### config.mk
export PLATFORM = ihp-sg13g2
export DESIGN_NAME = bitcount_mdu
export DESIGN_NICKNAME = d
export VERILOG_FILES = /design/src/rtl/bitcount_mdu.sv
export SDC_FILE = /design/constraint.sdc
export NUM_CORES = 1
export LEC_CHECK = 0
export BUFFER_PORTS_ARGS = -buffer_cell sg13g2_buf_2
export CAP_MARGIN = 20
export CORE_ASPECT_RATIO = 1.4
export CORE_UTILIZATION = 44
export DETAILED_ROUTE_END_ITERATION = 10
export HOLD_SLACK_MARGIN = 0.1
export PLACE_DENSITY = 0.67
export SETUP_SLACK_MARGIN = 0.2
export SYNTH_ARGS = -nofsm -noshare
export SYNTH_HDL_FRONTEND = slang
export SYNTH_SLANG_ARGS = --single-unit
### constraint.sdc
create_clock -name clk -period 1.3 [get_ports clk]
set_clock_uncertainty 0.15 [all_clocks]
set_input_delay 0.065 -clock clk [delete_from_list [all_inputs] [get_ports clk]]
set_output_delay 0.065 -clock clk [all_outputs]
set_load 0.05 [all_outputs]
### src/rtl/bitcount_mdu.sv
// Multi-cycle bit-count unit: popcount, zero count, CLZ or CTZ over a 32-bit operand,
// consuming CHUNK bits per cycle with mult/div-style start/busy/done/cancel sequencing.
module bitcount_mdu #(
  parameter int unsigned CHUNK = 4
) (
  input  logic        clk,
  input  logic        reset,
  input  logic        start,
  input  logic [1:0]  op,
  input  logic [31:0] numin,
  input  logic        cancel,
  output logic        busy,
  output logic        done,
  output logic [5:0]  numout
);

  localparam int unsigned N        = 32 / CHUNK;
  localparam logic [4:0]  LastStep = 5'(N - 1);

  typedef enum logic [0:0] {StIdle, StRun} state_e;

  state_e      state_q, state_d;
  logic [31:0] operand_q, operand_d;
  logic [1:0]  op_q, op_d;
  logic [5:0]  count_q, count_d;
  logic [4:0]  step_q, step_d;
  logic        found_q, found_d;
  logic        done_q, done_d;
  logic [5:0]  numout_q, numout_d;

  logic [31:0]      numin_rev;
  logic [CHUNK-1:0] chunk;
  logic [5:0]       ones, zeros, lead;
  logic             seen;

  // CLZ is stored bit-reversed so every mode scans LSB-first from the bottom chunk.
  always_comb begin
    numin_rev = {<<{numin}};
  end

  always_comb begin
    chunk = operand_q[CHUNK-1:0];
    ones  = '0;
    lead  = '0;
    seen  = 1'b0;
    for (int i = 0; i < int'(CHUNK); i++) begin
      ones = ones + {5'd0, chunk[i]};
      if (!seen) begin
        if (chunk[i]) seen = 1'b1;
        else          lead = lead + 6'd1;
      end
    end
    zeros = 6'(CHUNK) - ones;
  end

  always_comb begin
    state_d   = state_q;
    operand_d = operand_q;
    op_d      = op_q;
    count_d   = count_q;
    step_d    = step_q;
    found_d   = found_q;
    numout_d  = numout_q;
    done_d    = 1'b0;
    unique case (state_q)
      StIdle: begin
        if (start && !cancel) begin
          state_d   = StRun;
          operand_d = (op == 2'b10) ? numin_rev : numin;
          op_d      = op;
          count_d   = '0;
          step_d    = '0;
          found_d   = 1'b0;
        end
      end
      StRun: begin
        if (cancel) begin
          state_d = StIdle;
        end else begin
          operand_d = operand_q >> CHUNK;
          step_d    = step_q + 5'd1;
          unique case (op_q)
            2'b00:   count_d = count_q + ones;
            2'b01:   count_d = count_q + zeros;
            default: begin
              if (!found_q) count_d = count_q + lead;
              found_d = found_q | seen;
            end
          endcase
          if (step_q == LastStep) begin
            state_d  = StIdle;
            numout_d = count_d;
            done_d   = 1'b1;
          end
        end
      end
      default: state_d = StIdle;
    endcase
  end

  always_ff @(posedge clk or negedge reset) begin
    if (!reset) begin
      state_q   <= StIdle;
      operand_q <= '0;
      op_q      <= '0;
      count_q   <= '0;
      step_q    <= '0;
      found_q   <= 1'b0;
      done_q    <= 1'b0;
      numout_q  <= '0;
    end else begin
      state_q   <= state_d;
      operand_q <= operand_d;
      op_q      <= op_d;
      count_q   <= count_d;
      step_q    <= step_d;
      found_q   <= found_d;
      done_q    <= done_d;
      numout_q  <= numout_d;
    end
  end

  assign busy   = (state_q == StRun);
  assign done   = done_q;
  assign numout = numout_q;

endmodule

# Word level (Yosys, flattened, before mapping)
# Cells that the tools add are included.
# word_totals
ff_bits,54
inputBits,38
output_inout_bits,8
wordCells,73
# op_classes
n_addsub,11
eq_ne,6
n_mux,37
bitwise,3
n_reduce_logical,8
# ops
cell,count
$mux W32,3
$pmux W32 S2,1
$mux W6,9
$pmux W6 S2,2
$add A6 B1 Y6 const B,3
$mux W1,17
$add A6 B6 Y6,2
$mux W5,2
$pmux W5 S2,1
$add A6 B4 Y6,1
$ne A2 B2 Y1 const B,3
$reduce_and A3 Y1,2
$add A5 B1 Y5 const B,1
$eq A5 B3 Y1 const B,1
$sub A3 B4 Y5 const A,1
$add A3 B1 Y4,1
$pmux W1 S2,2
$reduce_and A2 Y1,2
$add A2 B1 Y3,1
$add A1 B1 Y2,1
$eq A2 B1 Y1 const B,1
$eq A2 B2 Y1 const B,1
$logic_not A2 Y1,1
$not A1 Y1,2
4 further kinds,4

# Depth between registers and ports, before layout
# Gate-level depths: netlist (run 1).
# depth
ltp_word,15
mapped_depth,8

# Worst setup path after synthesis (run 1)
# No wires, ideal clock.
# synth_path
path_type,reg-to-reg
from,"reg state_q, in the netlist busy"
to,reg operand_q[11]
arrival_ns,1.141
required_ns,1.022
slack_ns,-0.119
stages_incl_launch_ff,8
n_path_buf,4
path_cell_list,dfrbpq_1 > buf_1 > inv_1 > a21o_1 > buf_1 > buf_1 > buf_1 > o21ai_1
# synth_via
elab_chain_len,3
elab_cells_between_ends,5
cone_classes,eq/ne (2); mux (1); bitwise (1); reduce/logical (1)
# synth_rtl
element,line_no,source
"start, declared",22,"state_e state_q, state_d;"
"start signal, assigned",103,state_q <= StIdle;
"start signal, assigned",112,state_q <= state_d;
$not A1 Y1 (no source line),--,
$ne A2 B2 Y1 (no source line),--,
$reduce_and A2 Y1 (no source line),--,
"end signal, assigned",113,operand_q <= operand_d;
"end, declared",23,"logic [31:0] operand_q, operand_d;"
# Several ways; a longest one is shown, not always the timed one.
# A chain may end at the register's enable or synchronous reset.

# Worst setup path in the final report (run 1)
# layout_path
from,reg operand_q[1]
to,reg count_q[5]
# layout_via
elab_chain_len,13
elab_cells_between_ends,22
cone_classes,add/sub (9); mux (13)
# layout_rtl
element,line_no,source
$mux W6,49,if (chunk[i]) seen = 1'b1;
$mux W6,48,if (!seen) begin
$add A6 B1 Y6,50,else lead = lead + 6'd1;
$mux W6,49,
$mux W6,48,
$add A6 B1 Y6,50,
$mux W6,49,
$mux W6,48,
$add A6 B6 Y6,86,if (!found_q) count_d = count_q + lead;
$mux W6,86,
$pmux W6 S2 (*),82,unique case (op_q)
$mux W6 (*),77,if (cancel) begin
$pmux W6 S2 (*),65,unique case (state_q)
"end signal, assigned",115,count_q <= count_d;
"end, declared",25,"logic [5:0] count_q, count_d;"
# Every way passes the cells marked *; elsewhere a longest branch is shown, timed or not. The select of a mux whose other input is x is not followed.

==> impl_metrics.yaml, run 1 <==
clock_tree:
  clock_path_buffers: 2
  worst_skew_pair.late_latency_ns: 0.23
  clockRootBuffer: "sg13g2_buf_4"
  clk_pin_slew_ns: 0.05
  clock-sinks: 54
  tritoncts.num_buffers: 9
  htree_num_levels: 3
  tritoncts: "done"
global_route:
  groute.usage.overall: 0.0781
  overflow_left_after_global_routing: 0
  grt_start_max_net_pins: 9
  first_global_vias: 3297
  grt_pass1_wl_um: 20300
  grt_antenna_before_repair: 0
yosys:
  synthCells: 413
  synth_area_leaders: "sg13g2_dfrbpq_1 45%, sg13g2_nand2_1 13%, sg13g2_a21oi_1 11%"
  postSynthNetCount: 451
  synth.cell_area_um2: 5860
  synth.lib_cells_used.distinct: 29
  synthDominantAreaCellType: "sg13g2_dfrbpq_1"
  postSynthRegisterBits: 54
  ys_dominant_reg_cell: "sg13g2_dfrbpq_1"
  ys_seq_area_frac: 0.452
  synth_warnings: 1
  yosysMostFrequentCell: "sg13g2_nand2_1"
  avgSynthCellArea_um2: 14.2
  synth.top_cell.area_share: 0.452
  netlist_top_cells_count: "101 x sg13g2_nand2_1, 73 x sg13g2_a21oi_1, 54 x sg13g2_dfrbpq_1"
setup_path:
  timing_worst_setup_path_type: "reg2reg"
  arrival_ns: 1.54
  cp-end-kind: "flop"
  worstSetupStartpointType: "flop"
  required_ns: 1.26
  critical_path.max_fanout: 7
routing:
  vias_per_cell: 5.88
  remaining_drc_errors: 0
  route.detailed.wl_per_inst_um: 21.7
  drt_iter0_drc: 177
  first_pass_iters: 6
  drt-total-wl_um: 12900
  route.vias.total: 3503
  ant_nets: 0
timing:
  clock.fmax_mhz: 632
  timing_max_transition_violations_final: 0
  worst-slew-pin-transition_ns: 0.308
  drv_fanout: 0
  setup-violations-final: 12
  post-route-worst-setup-slack_ns: -0.282
  final-hold-violation-count: 0
  shortest_clock_period_the_worst_path_allows_after_layout_ns: 1.58
  unrepaired_setup_endpoints_after_global_routing: "yes"
  fin_crit_sh: 1.22
  max-slew-margin-rel: 0.877
outcome:
  violations: "negative setup slack"
  status: "complete, but fails checks"
placement:
  post_dp_cell_area_um2: 6760
  hpwl_um: 9540
  placed_cells_incl_taps: 523
  gp_congestion: 0.541
  place.port_buffers: 45
die:
  core_area_um2: 12800
  start_util: 0.457
  n_tap_cell: 0
  die_w_um: 133
  die-area_um2: 22700
  num_rows: 35
  die-height_um: 172
  top_level_ports: 46
cells_and_area:
  post-route-cell-area_um2: 8080
  final.fill_count: 687
  post_layout_nonfiller_instances: 596
  final_nets: 629
  area_growth_pct: 37.9
  diodes: 0
  layout-drive-gt1-share: 0.210
power:
  static_leakage_nw: 351
  finalPower_mw: 4.84
  ir_drop_mv: 6.89
  power.density_cell_area_nw_per_um2: 600
min_path:
  timing.hold.worst.class: "in2reg"
job:
  maxCapViolations: 0
==> power by group <==
part	switching, mW	internal [mW]	total, mW
clock network	0.361	0.303	0.664
logic	0.692	0.667	1.36
registers	0.155	2.66	2.82
==> stage by stage <==
step            util  hold WS, ns  TNS, ns  setup WS (ns)
5_1_grt        0.630       0.0604    -3.74         -0.353
3_5_place_dp   0.527       0.0983    -2.20         -0.226
2_1_floorplan      -       0.0106   -0.555         -0.103
3_3_place_gp   0.526       0.0911    -1.55         -0.180
6_report       0.630       0.0654    -2.61         -0.282
4_1_cts        0.595      -0.0567    -2.11         -0.217
==> worst paths after layout <==
path                            cells after the start    startpoint  slack, ns            end
worst max-delay path                                9  operand_q[1]      -0.28     count_q[5]
max in group asynchronous                           4         reset       0.32  operand_q[23]
min in group asynchronous                           2         reset       0.30     count_q[1]
worst max register to register                      9  operand_q[1]      -0.28     count_q[5]
worst min register to register                      2     numout[2]       0.14      numout[2]
worst min-delay path                                4        cancel       0.07  operand_q[10]
==> placed cells by master (no fill, tap or decap), types with 4 or more instances in the layout <==
cell type and count:
sg13g2_inv_1 21, sg13g2_a21oi_2 10, sg13g2_nor2_1 9, sg13g2_nand3_1 6, sg13g2_dfrbpq_1 48, sg13g2_nand3b_1 8, sg13g2_a22oi_1 8, sg13g2_dlygate4sd3_1 37
sg13g2_nand4_1 4, sg13g2_buf_2 63, sg13g2_buf_4 18, sg13g2_a21oi_1 63, sg13g2_o21ai_1 53, sg13g2_xnor2_1 5, sg13g2_a21o_1 5, sg13g2_nand2_1 98
sg13g2_nand2b_1 6, sg13g2_buf_1 79, sg13g2_dfrbpq_2 6, sg13g2_buf_8 9, sg13g2_nor3_2 4, sg13g2_mux2_1 5
==> per-layer routing <==
layer   GRT usage  up-vias  routed length (um)
Metal5          0        -                   0
Metal2      0.226     1587                7520
Metal4   0.000631        0                 516
Metal3      0.103       92                4880
Metal1          -     1824                   -
==> flip-flops by register name, indices dropped and copies added (netlist names) <==
| signal | flops |
|---|---|
| count_q | 6 |
| operand_q | 32 |
| busy | 1 |
| found_q | 1 |
| step_q | 5 |
| done | 1 |
| numout | 6 |
| op_q | 2 |
==> layout make-up <==
type	instances	area, um2	share of cell area
flip-flops and latches	54	2660	0.329
inverters	21	122	0.0151
clock buffers	14	167	0.0207
multi-input cells	310	2930	0.363
repair buffers	195	2190	0.271
clock inverters	2	10.9	0.00135
==> what timing repair did <==
item	in CTS	in global routing
hold endpoints to repair	55	8
pin swaps	8	22
resized for setup	10	51
hold buffers	35	2
setup endpoints to repair	40	46
setup buffers	9	11
==> cell families (layout without fill, tap and decap cells) <==
group	after synthesis	after routing	share of synthesized area
and+or+nand+nor	157	157	0.221
AOI/OAI and AO/OA	141	141	0.225
DFF	54	54	0.452
buffers and inverters	49	232	0.0691
xor gates and xnor gates	7	7	0.0173
muxes	5	5	0.0155
==> critical path, stage by stage, from the launching register on <==
cell	delay (ns)
sg13g2_dfrbpq_2	0.23
sg13g2_or4_2	0.28
sg13g2_o21ai_1	0.13
sg13g2_nor3_1	0.06
sg13g2_o21ai_1	0.06
sg13g2_buf_2	0.12
sg13g2_nand4_1	0.17
sg13g2_buf_2	0.13
sg13g2_nand3b_1	0.10
sg13g2_o21ai_1	0.04
(Power assumes the default switching activity.)
==> inputs of run 2 (changes only) <==
Settings changed: PLACE_DENSITY 0.67 to not set.
Clock period 1.3 ns to 1.84 ns, I/O delays scaled along.
==> impl_metrics.yaml, run 2 (synthesis gave the netlist of run 1 again) <==
setup_path:
  crit-reg2reg-launch: "operand_q[1]"
  worst-r2r-setup-slack_ns: 0.24
  cp-end-kind: "flop"
  path_cells: "buf_1 -> or4_2 -> o21ai_1 -> nor4_1 -> o21ai_1 -> nand4_1 -> xnor2_1 -> o21ai_1"
  timing_worst_setup_path_type: "reg2reg"
  cpMaxStageDelayCell: "sg13g2_or4_2"
  required_ns: 1.80
  slowest_delay_ns: 0.23
  rr_worst_depth: 8
  reg2reg_to: "numout[3]"
  crit_buf_inv: 1
  worstSetupStartpointType: "flop"
  arrival_ns: 1.56
  critical_path.most_common_cell: "sg13g2_o21ai_1"
  cp_top_family: "simple AND/OR/NAND/NOR gates"
  critical_path.max_fanout: 5
placement:
  placed_cells_incl_taps: 478
  hpwl_um: 8670
  place.port_buffers: 45
  gp_congestion: 0.550
  dp_worst_setup_slack_ns: 0.177
timing:
  fin_crit_sh: 0.868
  max-slew-margin-rel: 0.869
  drv_fanout: 0
  hold_slack_ns: 0.139
  shortest_clock_period_the_worst_path_allows_after_layout_ns: 1.60
  setup-violations-final: 0
  post-route-worst-setup-slack_ns: 0.243
  timing_max_transition_violations_final: 0
  final-hold-violation-count: 0
  clock.fmax_mhz: 626
  totalNegativeSetupSlack_ns: 0
  worst-slew-pin-transition_ns: 0.328
  unrepaired_setup_endpoints_after_global_routing: "yes"
cells_and_area:
  final_nets: 580
  mostFrequentLayoutCells: "100 x sg13g2_nand2_1, 73 x sg13g2_a21oi_1, 55 x sg13g2_buf_1"
  layout-drive-gt1-share: 0.127
  mostFrequentLayoutCell: "sg13g2_nand2_1"
  area_growth_pct: 24.3
  diodes: 0
  post_layout_nonfiller_instances: 542
  largest_register_ff_count: 32
  registers.top_by_ff_count: "operand_q"
  final.fill_count: 717
global_route:
  grt_pass1_wl_um: 18600
  groute.usage.overall: 0.0727
  overflow_left_after_global_routing: 0
  grt_start_max_net_pins: 9
  grt_antenna_before_repair: 0
  first_global_vias: 3068
die:
  die-height_um: 172
  n_tap_cell: 0
  num_rows: 35
  start_util: 0.457
  die-area_um2: 22700
  core_area_um2: 12800
  die_w_um: 133
  top_level_ports: 46
routing:
  drt_iter0_drc: 197
  routed-wl-metal4_um: 297
  first_pass_iters: 4
  wl_metal2_um: 6980
  drt-total-wl_um: 11900
  vias_per_cell: 5.98
  route.vias.total: 3243
  route.detailed.wl_per_inst_um: 22.0
  ant_nets: 0
  remaining_drc_errors: 0
  metal3_wl_post_dr_um: 4630
clock_tree:
  clk_pin_slew_ns: 0.05
  clockRootBuffer: "sg13g2_buf_4"
  clock_path_buffers: 2
  tritoncts: "done"
  clock-sinks: 54
  worst_skew_pair.late_latency_ns: 0.24
  tritoncts.num_buffers: 9
  htree_num_levels: 3
power:
  finalPower_mw: 3.18
  share_comb_of_total_power: 0.237
  power_frac_seq: 0.628
  ir_drop_mv: 3.93
  net-switching-power_mw: 0.775
  power.density_cell_area_nw_per_um2: 436
  cellInternalPower_mw: 2.40
  static_leakage_nw: 386
  power.share.clock: 0.135
  sw_frac_of_total: 0.244
min_path:
  worstHoldEndpoint: "operand_q[5]"
  timing.hold.worst.class: "reg2reg"
  min_from: "operand_q[5]"
  whs_path_depth: 2
job:
  maxCapViolations: 0
outcome:
  status: "finished, final reports clean"
run 2: cell count changes in the layout (fill, tap and decap cells not counted), sizes merged:
cell         change
dlygate4sd3      +3
buf             -57
run 2: timing repair:
action	in CTS	in global routing
endpoints found under the hold margin	47	0
resized for setup	1	13
setup buffers	1	12
endpoints found under the setup margin	5	11
pin swaps	3	11
hold buffers	40	0
run 2: cell type report:
class	count	area, um2	share of cell area
timing repair buffer	146	1550	0.213
clock inverter	2	10.9	0.00150
inverter	21	114	0.0157
multi-input combinational	310	2820	0.388
sequential	54	2650	0.364
clock buffer	9	131	0.0180
run 2: metal layers:
| metal | global-route usage | share of wire | up-vias |
|---|---|---|---|
| Metal5 | 0 | 0 | - |
| Metal3 | 0.101 | 0.39 | 60 |
| Metal4 | 0 | 0.025 | 0 |
| Metal1 | - | - | 1715 |
| Metal2 | 0.204 | 0.59 | 1468 |
run 2: power by group through the flow:
stage / clock (mW) / sequential (mW) / combinational [mW]
2_1_floorplan: 0 / 2.00 / 0.492
3_3_place_gp: 0 / 2.01 / 0.631
3_5_place_dp: 0 / 2.01 / 0.644
4_1_cts: 0.439 / 1.99 / 0.700
5_1_grt: 0.482 / 2.02 / 0.835
6_report: 0.428 / 2.00 / 0.752
run 2: metrics by stage:
step	util	area, um2
finish	0.567	7280
global route	0.567	7280
CTS	0.556	7130
detailed placement	0.493	6330
global placement	0.493	6330
floorplan	-	5860
run 2: tightest hold or removal path: cells and delay by family (launching register included):
family	cells	cell delay, ns
AO/OA/AOI/OAI	1	0.04
flip-flops	1	0.18
AND/OR/NAND/NOR	1	0.04
run 2: worst max path at each step:
stage	from	end	slack, ns	cells past startpoint
2_1_floorplan	busy	operand_q[11]	0.42	7
3_3_place_gp	operand_q[1]	numout[5]	0.21	8
6_report	operand_q[1]	numout[3]	0.24	8
5_1_grt	operand_q[1]	count_q[3]	0.16	9
3_5_place_dp	operand_q[1]	numout[5]	0.18	8
4_1_cts	operand_q[2]	numout[5]	0.20	8
